==> config.mk <==
export PLATFORM = ihp-sg13g2
export DESIGN_NAME = apb_slave_regfile
export DESIGN_NICKNAME = d
export VERILOG_FILES = /design/src/rtl/apb_slave_regfile.sv
export SDC_FILE = /design/constraint.sdc
export NUM_CORES = 1
export LEC_CHECK = 0
export BUFFER_PORTS_ARGS = -buffer_cell sg13g2_buf_2
export CORE_MARGIN = 20
export CORE_UTILIZATION = 65
export DETAILED_ROUTE_END_ITERATION = 12
export GPL_TIMING_DRIVEN = 0
export PLACE_DENSITY = 0.84
export SYNTH_ARGS = -nofsm -noshare
export SYNTH_HDL_FRONTEND = slang
export SYNTH_SLANG_ARGS = --single-unit
==> constraint.sdc <==
create_clock -name clk -period 2.4 [get_ports clk]
set_input_delay 0.24 -clock clk [delete_from_list [all_inputs] [get_ports clk]]
set_output_delay 0.24 -clock clk [all_outputs]
set_load 0.01 [all_outputs]
==> src/rtl/apb_slave_regfile.sv <==
// APB completer fronting a bank of DEPTH 8-bit registers.
// Define APB_SLAVE_WAIT_EN to insert WAIT_CYCLES wait states per transfer.
module apb_slave_regfile #(
  parameter int DEPTH       = 16,
  parameter int WAIT_CYCLES = 2
) (
  input  logic       clk,
  input  logic       rst,
  input  logic       psel,
  input  logic       penable,
  input  logic       pwrite,
  input  logic [7:0] paddr,
  input  logic [7:0] pwdata,
  output logic [7:0] prdata,
  output logic       pready,
  output logic       pslverr
);

  localparam int AW = (DEPTH > 1) ? $clog2(DEPTH) : 1;
  localparam logic [8:0] DEPTH_W = 9'(DEPTH);

  if (DEPTH < 1 || DEPTH > 256) begin : g_depth_chk
    $error("apb_slave_regfile: DEPTH must be 1..256");
  end
  if (WAIT_CYCLES < 1 || WAIT_CYCLES > 15) begin : g_wait_chk
    $error("apb_slave_regfile: WAIT_CYCLES must be 1..15");
  end

  typedef enum logic [1:0] {
    S_IDLE,
`ifdef APB_SLAVE_WAIT_EN
    S_WAIT,
`endif
    S_ACCESS
  } state_t;

  state_t          state_q;
  state_t          state_d;
  logic [AW-1:0]   addr_q;
  logic            wr_q;
  logic            range_ok_q;
  logic [7:0]      mem [DEPTH];

  logic            setup;
  logic            in_range;
  logic [AW-1:0]   idx;
  logic            commit;

  assign setup    = (state_q == S_IDLE) & psel & ~penable;
  assign in_range = {1'b0, paddr} < DEPTH_W;
  assign idx      = paddr[AW-1:0];
  assign commit   = (state_q == S_ACCESS) & psel & penable
                  & wr_q & range_ok_q;

`ifdef APB_SLAVE_WAIT_EN
  logic [3:0] cnt_q;

  always_ff @(posedge clk or negedge rst) begin
    if (!rst) begin
      cnt_q <= 4'd0;
    end else if (setup) begin
      cnt_q <= 4'(WAIT_CYCLES);
    end else if (state_q == S_WAIT) begin
      cnt_q <= cnt_q - 4'd1;
    end
  end
`endif

  always_ff @(posedge clk or negedge rst) begin
    if (!rst) begin
      state_q <= S_IDLE;
    end else begin
      state_q <= state_d;
    end
  end

  always_comb begin
    state_d = state_q;
    pready  = 1'b0;
    pslverr = 1'b0;
    unique case (state_q)
      S_IDLE: begin
`ifdef APB_SLAVE_WAIT_EN
        if (setup) state_d = S_WAIT;
`else
        if (setup) state_d = S_ACCESS;
`endif
      end
`ifdef APB_SLAVE_WAIT_EN
      S_WAIT: begin
        if (!psel) begin
          state_d = S_IDLE;
        end else if (cnt_q == 4'd1) begin
          state_d = S_ACCESS;
        end
      end
`endif
      S_ACCESS: begin
        pready  = 1'b1;
        pslverr = ~range_ok_q;
        // completion or abort both end the transfer
        state_d = S_IDLE;
      end
      default: state_d = S_IDLE;
    endcase
  end

  always_ff @(posedge clk or negedge rst) begin
    if (!rst) begin
      addr_q     <= '0;
      wr_q       <= 1'b0;
      range_ok_q <= 1'b0;
      prdata     <= 8'h00;
    end else if (setup) begin
      addr_q     <= idx;
      wr_q       <= pwrite;
      range_ok_q <= in_range;
      if (!pwrite) begin
        prdata <= in_range ? mem[idx] : 8'h00;
      end
    end
  end

  always_ff @(posedge clk or negedge rst) begin
    if (!rst) begin
      for (int i = 0; i < DEPTH; i++) begin
        mem[i] <= 8'h00;
      end
    end else if (commit) begin
      mem[addr_q] <= pwdata;
    end
  end

endmodule

Word-level counts from Yosys, hierarchy flattened
Cells that the tools add are included.
{"block": "totals", "latch_bits": 0, "ram_bits": 0, "n_memories": 0, "regBits": 144, "mem_bits_ro": 0, "output_inout_bits": 10, "elab_cells": 52, "in_bits": 21}
{"block": "op_classes", "eq_ne": 2, "shifts": 0, "n_mul": 0, "n_reduce_logical": 3, "add_sub_neg": 0, "bitwise_logic": 11, "n_lt_le_gt_ge": 4, "mux": 11, "div_mod_pow": 0}
{"op": "bitwise mux 128 bit", "count": 1}
{"op": "binary-select mux 8 bit (select 4 bit)", "count": 1}
{"op": "demux 8 bit (select 4 bit)", "count": 1}
{"op": "2-to-1 mux 8 bit", "count": 4}
{"op": "greater-or-equal comparator 5 bit (second input constant)", "count": 2}
{"op": "NOT 4 -> 5 bit", "count": 2}
{"op": "less-than comparator 8 x 5 -> 1 bit (second input constant)", "count": 1}
{"op": "bitwise AND 1 bit", "count": 6}
{"op": "less-than comparator 5 x 1 -> 1 bit (second input constant)", "count": 1}
{"op": "2-to-1 mux 2 bit", "count": 2}
{"op": "NOT 1 bit", "count": 3}
{"op": "equality test 2 x 1 -> 1 bit (second input constant)", "count": 1}
{"op": "zero test 2 bit", "count": 1}
{"op": "2-to-1 mux 1 bit", "count": 2}
{"op": "inequality test 2 bit (second input constant)", "count": 1}
{"op": "AND reduction 2 bit", "count": 1}
{"op": "logical AND 1 bit", "count": 1}

Depth between registers and ports, before layout
Gate-level depths: netlist (run 1).
{"block": "depth", "ltp_word": 6, "mapped_depth": 6, "depth_no_buf": 4}

Worst setup path after synthesis (run 1)
No wires, ideal clock.
{"block": "synth_path", "kind": "in2reg", "from": "in penable", "to": "reg mem[32] (netlist bit)", "setup_ns": 0.122, "path_stages": 6, "t_arrival_ns": 1.062, "t_required_ns": 2.278, "path_slack_ns": 1.216, "path_buffers": 2, "cell_sequence": "and4_2 and3_1 buf_4 and4_1 buf_8 mux2_1"}
{"block": "synth_between", "elab_chain_len": 3}
{"element": "start, declared", "line_no": "10", "source": "input logic penable,"}
{"element": "bitwise AND 1 bit", "line_no": "52", "source": "assign commit = (state_q == S_ACCESS) & psel & penable"}
{"element": "bitwise AND 1 bit (2 in series)", "line_no": "53", "source": "& wr_q & range_ok_q;"}
{"element": "end signal, assigned by index", "line_no": "130", "source": "mem[addr_q] <= pwdata;"}
{"element": "end, declared", "line_no": "42", "source": "logic [7:0] mem [DEPTH];"}
Every way passes these cells.
A chain may end at the register's enable or synchronous reset.

Worst setup path in the final report (run 1)
{"block": "layout_path", "from": "reg range_ok_q", "to": "reg mem[23] (netlist bit)"}
{"block": "layout_between", "elab_chain_len": 1}
{"element": "start, declared", "line_no": "41", "source": "logic range_ok_q;"}
{"element": "start signal, assigned", "line_no": "117", "source": "range_ok_q <= in_range;"}
{"element": "bitwise AND 1 bit", "line_no": "53"}
Every way passes these cells.

==> tab_implementation.tex, run 1 <==
\begin{tabular}{lr}
\hline
Metric & Value \\
\hline
\multicolumn{2}{l}{\textbf{STA}} \\
\quad Final setup skew & 9.604 ps \\
\quad Unrepaired setup endpoints after global routing & no \\
\quad Post-route clock period utilization & 57.88\% \\
\quad Count of endpoints failing hold in the final timing report & 0 \\
\quad Number of max-fanout violations in the final report & 1 \\
\quad Total of endpoints with negative setup slack in the final report & 0 \\
\quad Final WS setup & 1011 ps \\
\quad Least-Margin Pin Slew & 442.3 ps \\
\quad Relative slew margins & 82.36\% \\
\quad Count of pins over their slew limit & 0 \\
\quad Time the final worst path needs with I/O delays and setup & 1389 ps \\
\quad Top achievable clock speed & 719.9 MHz \\
\quad Setup total negative slack & 0 ps \\
\multicolumn{2}{l}{\textbf{Synthesis}} \\
\quad Cells after synthesis & 449 \\
\quad Synth Area per Inst & 27.02 um\^{}2 \\
\quad Library cell with the highest instance count after synthesis & sg13g2\_mux2\_1 \\
\quad Share of the synthesized netlist area taken by xor and xnor gates & 0\% \\
\quad Number of synthesized register bits & 143 \\
\quad Largest family of logic cells by synthesized area & multiplexers \\
\quad Most instantiated cells after synthesis & 147 x sg13g2\_mux2\_1, 143 x sg13g2\_dfrbpq\_1, 32 x sg13g2\_mux4\_1 \\
\quad Cell types with the largest area share after synthesis & sg13g2\_dfrbpq\_1 58\%, sg13g2\_mux2\_1 22\%, sg13g2\_mux4\_1 10\%, sg13g2\_buf\_4 1.8\%, sg13g2\_buf\_1 1.6\% \\
\quad Post-synthesis sequential area ratio & 57.74\% \\
\quad Share of cell area taken by muxes after synthesis & 32.03\% \\
\quad Yosys warns & 1 \\
\quad Flip-flop cell with the highest count after synthesis & sg13g2\_dfrbpq\_1 \\
\quad Biggest area consumer among synthesized cells & sg13g2\_dfrbpq\_1 \\
\quad Post-synthesis instance area & 12,130 um\^{}2 \\
\quad Share of the synthesized area in compound gates (AO/OA/AOI/OAI) & 0.2243\% \\
\quad Net count of the mapped netlist & 470 \\
\quad Portion of synthesized cell area occupied by the leading cell type & 57.74\% \\
\quad Unique cell type count in the Yosys netlist & 23 \\
\quad Basic-gate share of the synthesized area counting and, or, nand and nor cells & 5.488\% \\
\multicolumn{2}{l}{\textbf{Detailed routing}} \\
\quad Wire length on Metal2 & 11,460 um \\
\quad Routed vias & 4,180 \\
\quad DR WL Metal4 & 520 um \\
\quad Remaining antenna violation count & 0 \\
\quad Vias per std cell & 7.219 \\
\quad DRC Markers & 0 \\
\quad Routed wl Metal3 & 10,600 um \\
\quad Count of routing violations after the opening detailed-route iteration & 184 \\
\quad Router iterations before antenna repair & 4 \\
\quad Final routed wirelength across all metal layers & 22,600 um \\
\quad Wire length per cell after detailed routing & 39.03 um \\
\multicolumn{2}{l}{\textbf{Place}} \\
\quad Worst setup timing slack at the placement stage & 721.5 ps \\
\quad Port-buffer cells & 18 \\
\quad GP Congestion & 0.4917 \\
\quad Placed cell count & 515 \\
\quad Detailed Place HPWL & 16,100 um \\
\quad Area after detailed placement & 12,640 um\^{}2 \\
\multicolumn{2}{l}{\textbf{Hold path}} \\
\quad Tightest Hold Check Type & in -> reg \\
\quad Hold path startpoint & paddr[5] \\
\multicolumn{2}{l}{\textbf{Worst setup path}} \\
\quad Cell family with the largest share of critical-path delay & simple AND/OR/NAND/NOR gates \\
\quad CP max stage cell & sg13g2\_and4\_2 \\
\quad Type of the worst setup path & reg -> reg \\
\quad Cell-by-cell trace of the critical path & and4\_2 -> nand3\_1 -> nor3\_1 -> buf\_4 -> mux2\_1 \\
\quad Crit path from & range\_ok\_q \\
\quad CP max FO & 8 \\
\quad Arrival @ worst endpoint & 1700 ps \\
\quad Buf/Inv on CP & 1 \\
\quad Startpoint Class & flop \\
\quad Element type at the critical path end & flop \\
\quad Worst endpoint required time & 2710 ps \\
\quad Reg2Reg Launch Point & range\_ok\_q \\
\quad Largest stage delay on the critical path & 230 ps \\
\quad Setup slack of the worst register-to-register path & 1010 ps \\
\multicolumn{2}{l}{\textbf{Floorplan}} \\
\quad FP Rows & 35 \\
\quad Number of well-tap cells placed & 0 \\
\quad Starting density of the core & 67.27\% \\
\quad Std-Cell Core Area & 18,040 um\^{}2 \\
\quad Floorplan die area & 31,200 um\^{}2 \\
\quad Height of the chip & 176.6 um \\
\quad I/O pin count & 31 \\
\quad Horizontal die dimension & 176.6 um \\
\multicolumn{2}{l}{\textbf{CTS}} \\
\quad Clock transition at path regs & 40 ps \\
\quad Gates resized, CTS repair & 0 \\
\quad Post-CTS setup buffers & 0 \\
\quad Clock Path Buffers & 3 \\
\quad Clock tree root driver cell & sg13g2\_buf\_4 \\
\quad Max H-tree Level & 5 \\
\quad Post-CTS Hold Buffers & 0 \\
\quad Clock insertion delay at the later pin of the skew report & 440 ps \\
\quad Clock tree from TritonCTS & done \\
\quad Clk sinks & 143 \\
\quad TritonCTS Buffers & 49 \\
\multicolumn{2}{l}{\textbf{Cells and area}} \\
\quad Register cell area after layout & 7005 um\^{}2 \\
\quad Non-Filler Instances & 579 \\
\quad \# diodes & 0 \\
\quad Area overhead of the layout relative to synthesis & 11.95\% \\
\quad Share of final-layout standard cells stronger than drive strength 1 & 16.41\% \\
\quad Post-route design area & 13,580 um\^{}2 \\
\quad Net count, final & 587 \\
\quad Number of fill cells in the layout & 674 \\
\quad Multi-input logic area & 4580 um\^{}2 \\
\multicolumn{2}{l}{\textbf{Power}} \\
\quad Leak pwr & 374.8 nW \\
\quad Maximum resistive drop on vdd & 3.418 mV \\
\quad Total power per unit cell area & 384.6 nW/um\^{}2 \\
\quad Overall power of the completed layout & 0.005224 W \\
\multicolumn{2}{l}{\textbf{Global route}} \\
\quad Initial antenna violation count & 0 \\
\quad Maximum number of pins on one net before global-route repair & 17 \\
\quad Leftover overflow at the end of global routing & 0 \\
\quad Global router's overall resource usage & 10.08\% \\
\quad First-pass GRT wire length & 34,700 um \\
\quad Via count of the first global-routing pass & 4,600 \\
\multicolumn{2}{l}{\textbf{Outcome}} \\
\quad Run status & finished with violations \\
\quad Failing checks & max-fanout violations \\
\multicolumn{2}{l}{\textbf{Job}} \\
\quad Max Cap Viol & 0 \\
\hline
\end{tabular}
## worst min-delay path, stage by stage
cell	delay, ps
sg13g2_buf_2	50
sg13g2_nor4_1	50
sg13g2_mux2_1	120
## layer usage
layer | global-route usage [%] | part of all wire (%)
Metal2 | 25.02 | 51
Metal3 | 16.31 | 47
Metal4 | 0 | 2.3
Metal5 | 0 | 0.080
## path summary, 6_finish.rpt
path	to	depth (start not counted)
max	mem[23]	5
min	range_ok_q	3
max reg2reg	mem[23]	5
min reg2reg	prdata[7]	2
max in group asynchronous	prdata[4]	6
min in group asynchronous	mem[66]	3
## power breakdown
part	switching [W]	internal, W
sequential	0.0000122	0.00326
combinational	0.000130	0.000116
clock	0.000700	0.00101
total	0.000843	0.00438
## logic make-up (layout without fill, tap and decap cells)
logic type | after synthesis | count (layout)
compound gates | 3 | 3
simple gates | 67 | 67
flops | 143 | 143
mux | 179 | 179
buf+inv | 57 | 187
## per-stage QoR
step / utilization [%] / hold slack, ps
floorplan: - / 298.5
global placement: 68.18 / 301.2
detailed placement: 70.11 / 306.3
CTS: 75.31 / 54.51
global route: 75.31 / 44.83
finish: 75.31 / 71.09
## registers in the layout, summed over array words and instances, names as in the netlist
name	flops
state_q	1
wr_q	1
prdata	8
mem	128
addr_q	4
range_ok_q	1
## cell usage in the layout (no fill, tap or decap), types with 3 or more instances in the layout
master,synthesis,layout
sg13g2_buf_4,15,48
sg13g2_buf_8,1,17
sg13g2_nor3_1,4,4
sg13g2_nor2_1,6,6
sg13g2_and3_1,4,4
sg13g2_nand4_1,3,3
sg13g2_mux4_1,32,32
sg13g2_mux2_1,147,147
sg13g2_dfrbpq_1,143,143
sg13g2_nand3b_1,10,10
sg13g2_nand2_1,11,11
sg13g2_buf_2,10,28
sg13g2_buf_1,26,74
sg13g2_inv_1,5,20
sg13g2_nand3_1,19,19
sg13g2_o21ai_1,3,3
## area by class of cell
| class | count | share of cell area [%] |
|---|---|---|
| Buffer | 52 | 3.834 |
| Timing Repair Buffer | 66 | 3.767 |
| Clock buffer | 49 | 6.305 |
| Sequential cell | 143 | 51.58 |
| Multi-Input combinational cell | 249 | 33.72 |
| Inverter | 5 | 0.2004 |
| Clock inverter | 15 | 0.6011 |
Power figures use the tool's default switching activity.
==> inputs of run 2 (changes only) <==
ABC_AREA = 1   (was default)
CORE_UTILIZATION = 55   (was 65)
PLACE_DENSITY = 0.75   (was 0.84)
clock period = 1.2 ns   (was 2.4 ns; I/O delays follow)
==> run 2 against run 1 <==
The flow finishes with violations (negative hold slack, max-fanout violations, negative setup slack). Synthesized cell count is 96% higher. Setup slack worse by 1200 ps. Sequential share of layout area shrank 11 points. Worst hold slack worse by 83 ps. Routed wire length grew 54%. Core utilization decreased by 2.3 points.
==> tab_implementation.tex, run 2 <==
\begin{tabular}{lr}
\hline
Metric & Value \\
\hline
\multicolumn{2}{l}{\textbf{Worst setup path}} \\
\quad Buf/Inv on CP & 5 (+4) \\
\quad Cell family with the largest share of critical-path delay & simple AND/OR/NAND/NOR gates \\
\quad Top cell by count, worst path & sg13g2\_nand3\_1 \\
\quad Worst reg2reg path endpoint & mem[110] \\
\quad Type of the worst setup path & reg -> reg \\
\quad R2R cell count & 11 (+6) \\
\quad Setup slack of the worst register-to-register path & -190 ps (-1200 ps) \\
\quad Startpoint Class & flop \\
\quad CP max FO & 8 (unchanged) \\
\quad Reg2Reg Launch Point & range\_ok\_q \\
\quad CP max stage cell & sg13g2\_nand3b\_1 \\
\quad Arrival @ worst endpoint & 1640 ps (-60 ps) \\
\quad Largest stage delay on the critical path & 200 ps (-30 ps) \\
\quad Worst endpoint required time & 1440 ps (-1270 ps) \\
\quad Element type at the critical path end & flop \\
\quad Cell-by-cell trace of the critical path & nand3\_1 -> nand3b\_1 -> buf\_1 -> nor2\_2 -> buf\_2 -> nand3\_1 -> buf\_4 -> buf\_8 -> buf\_16 -> nand2\_1 -> o21ai\_1 \\
\multicolumn{2}{l}{\textbf{Power}} \\
\quad Total power per unit cell area & 761.3 nW/um\^{}2 (+98\%) \\
\quad Combinational power share & 5.1\% (+0.4 points) \\
\quad Sequential cell fraction of total power & 50.6\% (-12 points) \\
\quad Sw power & 0.002258 W (+170\%) \\
\quad Maximum resistive drop on vdd & 12.13 mV (+250\%) \\
\quad Leak pwr & 540.9 nW (+44\%) \\
\quad Design internal power & 0.01073 W (+150\%) \\
\quad Overall power of the completed layout & 0.01299 W (+150\%) \\
\quad Net switching fraction of the power & 17.38\% (+1.2 points) \\
\quad Clk pwr share & 44.4\% (+12 points) \\
\multicolumn{2}{l}{\textbf{STA}} \\
\quad Count of endpoints failing hold in the final timing report & 1 (+1) \\
\quad Tightest hold margin & -12.32 ps (-83.41 ps) \\
\quad Final WS setup & -190.7 ps (-1202 ps) \\
\quad Top achievable clock speed & 719.1 MHz (-0.11\%) \\
\quad Number of max-fanout violations in the final report & 1 (unchanged) \\
\quad Least-Margin Pin Slew & 354.5 ps (-87.79 ps) \\
\quad Count of pins over their slew limit & 0 (unchanged) \\
\quad Relative slew margins & 85.86\% (+3.5 points) \\
\quad Post-route clock period utilization & 115.9\% (+58 points) \\
\quad Time the final worst path needs with I/O delays and setup & 1391 ps (+1.542 ps) \\
\quad Final setup skew & 24.18 ps (+14.58 ps) \\
\quad Unrepaired setup endpoints after global routing & yes \\
\quad Total of endpoints with negative setup slack in the final report & 128 (+128) \\
\multicolumn{2}{l}{\textbf{Global route}} \\
\quad Maximum number of pins on one net before global-route repair & 17 (unchanged) \\
\quad Leftover overflow at the end of global routing & 0 (unchanged) \\
\quad First-pass GRT wire length & 51,340 um (+48\%) \\
\quad Initial antenna violation count & 0 (unchanged) \\
\quad Via count of the first global-routing pass & 6,828 (+48\%) \\
\quad Global router's overall resource usage & 12.13\% (+2.1 points) \\
\multicolumn{2}{l}{\textbf{Synthesis}} \\
\quad Net count of the mapped netlist & 901 (+92\%) \\
\quad Share of the synthesized area in compound gates (AO/OA/AOI/OAI) & 10.58\% (+10 points) \\
\quad Cell types with the largest area share after synthesis & sg13g2\_dfrbpq\_1 53\%, sg13g2\_nand2\_1 14\%, sg13g2\_o21ai\_1 9.1\%, sg13g2\_nand3\_1 6.4\%, sg13g2\_inv\_1 3.7\% \\
\quad Synth Area per Inst & 15.01 um\^{}2 (-44\%) \\
\quad Unique cell type count in the Yosys netlist & 18 (-22\%) \\
\quad Share of cell area taken by muxes after synthesis & 0\% (-32 points) \\
\quad Post-synthesis sequential area ratio & 53.04\% (-4.7 points) \\
\quad Flip-flop cell with the highest count after synthesis & sg13g2\_dfrbpq\_1 \\
\quad Basic-gate share of the synthesized area counting and, or, nand and nor cells & 25.77\% (+20 points) \\
\quad Largest family of logic cells by synthesized area & simple AND/OR/NAND/NOR gates \\
\quad Number of synthesized register bits & 143 (unchanged) \\
\quad Library cell with the highest instance count after synthesis & sg13g2\_nand2\_1 \\
\quad Cells after synthesis & 880 (+96\%) \\
\quad Biggest area consumer among synthesized cells & sg13g2\_dfrbpq\_1 \\
\quad Share of the synthesized netlist area taken by xor and xnor gates & 0\% (unchanged) \\
\quad Portion of synthesized cell area occupied by the leading cell type & 53.04\% (-4.7 points) \\
\quad Most instantiated cells after synthesis & 246 x sg13g2\_nand2\_1, 143 x sg13g2\_dfrbpq\_1, 133 x sg13g2\_o21ai\_1 \\
\quad Post-synthesis instance area & 13,210 um\^{}2 (+8.9\%) \\
\quad Yosys warns & 1 (unchanged) \\
\multicolumn{2}{l}{\textbf{Cells and area}} \\
\quad Most frequent cells in the layout & 231 x sg13g2\_nand2\_1, 142 x sg13g2\_dfrbpq\_1, 133 x sg13g2\_o21ai\_1 \\
\quad Max reg flops & 128 (unchanged) \\
\quad Share of final-layout standard cells stronger than drive strength 1 & 17.81\% (+1.4 points) \\
\quad Non-Filler Instances & 1,095 (+89\%) \\
\quad Number of fill cells in the layout & 1,002 (+49\%) \\
\quad Multi-input logic area & 4855 um\^{}2 (+6.0\%) \\
\quad Registers with the most flip-flops & mem: 128 flops, prdata: 8 flops, addr\_q: 4 flops \\
\quad Top register by number of flip-flops & mem \\
\quad Leading cell type in the layout, fill and taps excluded & sg13g2\_nand2\_1 \\
\quad Net count, final & 1,103 (+88\%) \\
\quad \# diodes & 0 (unchanged) \\
\quad Area overhead of the layout relative to synthesis & 29.22\% \\
\quad Register cell area after layout & 7007 um\^{}2 (about the same) \\
\multicolumn{2}{l}{\textbf{CTS}} \\
\quad Max H-tree Level & 5 (unchanged) \\
\quad Clock insertion delay at the later pin of the skew report & 390 ps (-50 ps) \\
\quad Clock Path Buffers & 3 (unchanged) \\
\quad Clock tree from TritonCTS & done \\
\quad Clk sinks & 143 (unchanged) \\
\quad Clock tree root driver cell & sg13g2\_buf\_8 \\
\quad TritonCTS Buffers & 49 (unchanged) \\
\quad Clock transition at path regs & 30 ps (about the same) \\
\multicolumn{2}{l}{\textbf{Detailed routing}} \\
\quad Final routed wirelength across all metal layers & 34,760 um (+54\%) \\
\quad Count of routing violations after the opening detailed-route iteration & 550 (+200\%) \\
\quad Router iterations before antenna repair & 5 (+1) \\
\quad Routed wl Metal3 & 15,250 um (+44\%) \\
\quad Remaining antenna violation count & 0 (unchanged) \\
\quad Vias per std cell & 6.447 (-11\%) \\
\quad Wire length per cell after detailed routing & 31.74 um (-19\%) \\
\quad DRC Markers & 0 (unchanged) \\
\quad Routed vias & 7,060 (+69\%) \\
\quad Wire length on Metal2 & 16,230 um (+42\%) \\
\quad DR WL Metal4 & 3194 um (+510\%) \\
\multicolumn{2}{l}{\textbf{Floorplan}} \\
\quad Number of well-tap cells placed & 0 (unchanged) \\
\quad I/O pin count & 31 (unchanged) \\
\quad Horizontal die dimension & 195.0 um (+10\%) \\
\quad Std-Cell Core Area & 23,370 um\^{}2 (+30\%) \\
\quad Height of the chip & 195.0 um (+10\%) \\
\quad Floorplan die area & 38,010 um\^{}2 (+22\%) \\
\quad FP Rows & 40 (+14\%) \\
\quad Starting density of the core & 56.51\% (-11 points) \\
\multicolumn{2}{l}{\textbf{Hold path}} \\
\quad Tightest Hold Check Type & in -> reg \\
\quad Hold depth & 4 (+1) \\
\quad Hold path startpoint & paddr[4] \\
\quad WHS Endpoint & range\_ok\_q \\
\multicolumn{2}{l}{\textbf{Place}} \\
\quad GP Congestion & 0.5539 (+13\%) \\
\quad Placed cell count & 983 (+91\%) \\
\quad Detailed Place HPWL & 23,570 um (+46\%) \\
\quad Port-buffer cells & 27 (+9) \\
\quad Worst setup timing slack at the placement stage & -398.6 ps (-1120 ps) \\
\multicolumn{2}{l}{\textbf{Outcome}} \\
\quad Failing checks & negative hold slack, max-fanout violations, negative setup slack \\
\quad Run status & finished with violations \\
\multicolumn{2}{l}{\textbf{Job}} \\
\quad Max Cap Viol & 0 (unchanged) \\
\hline
\end{tabular}
run 2: changes by cell type in the layout (fill, tap and decap cells not counted), moves of 15 or more:
cell	change
sg13g2_inv_1	+85
sg13g2_mux4_1	-32
sg13g2_mux2_1	-147
sg13g2_nand3_1	+74
sg13g2_nor2_1	+15
sg13g2_a21oi_1	+21
sg13g2_buf_8	+53
sg13g2_buf_16	+32
sg13g2_buf_4	-28
sg13g2_o21ai_1	+130
sg13g2_nand2_1	+220
sg13g2_nand2_2	+15
sg13g2_buf_2	+27
sg13g2_nand2b_1	+38
run 2: per-layer routing:
| metal | part of all wire [%] | track usage [%] |
|---|---|---|
| Metal2 | 47 | 30.50 |
| Metal5 | 0.26 | 0 |
| Metal4 | 9.2 | 0.6397 |
| Metal3 | 44 | 18.79 |
run 2: what timing repair did:
item | in CTS | in global routing
hold buffers | 7 | 2
resized for setup | 102 | 35
endpoints found under the hold margin | 9 | 2
endpoints found under the setup margin | 130 | 136
setup buffers | 33 | 8
pin swaps | 2 | 2
run 2: worst max-delay path by stage:
stage	from	slack, ps	cells past startpoint	endpoint
floorplan	range_ok_q	190	9	mem[77]
global placement	rst	-930	1	mem[104]
detailed placement	paddr[2]	-400	12	prdata[7]
CTS	range_ok_q	-110	10	mem[113]
global route	range_ok_q	-200	10	mem[63]
finish	range_ok_q	-190	11	mem[110]
run 2: tightest hold or removal path, delay by kind of cell:
kind	cells	cell delay (ps)
AO/OA/AOI/OAI	1	50
AND/OR/NAND/NOR	2	80
buffers and inverters	1	60
run 2: kinds of logic (layout without fill, tap and decap cells):
group                  count (synthesis)  count (layout)
AO/OA/AOI/OAI                        154             154
AND/OR/NAND/NOR                      424             424
buffers and inverters                159             374
flip-flops                           143             143
run 2: power by group through the flow:
stage                     Clock [W]  Combinational [W]  Sequential, W
after floorplan                   0           0.000299        0.00662
after global placement            0           0.000535        0.00664
after detailed placement          0           0.000602        0.00662
after CTS                   0.00575           0.000625        0.00657
after global routing        0.00599           0.000708        0.00657
final                       0.00576           0.000660        0.00657
run 2: area by class of cell:
cell class                 instances  share of cell area [%]
buffer                            69                   5.337
clock buffer                      49                   8.814
clock inverter                    15                  0.4784
inverter                          90                   2.871
multi-input combinational        578                   28.45
sequential                       143                   41.06
timing repair buffer             151                   12.99
run 2: per-stage QoR:
stage | TNS [ps] | area (um^2) | util (%)
6_report | -14480 | 17070 | 73.03
5_1_grt | -15670 | 17070 | 73.03
4_1_cts | -5967 | 16800 | 71.89
3_5_place_dp | -23280 | 14000 | 59.92
3_3_place_gp | -128850 | 13450 | 57.56
2_1_floorplan | 0 | 13210 | -
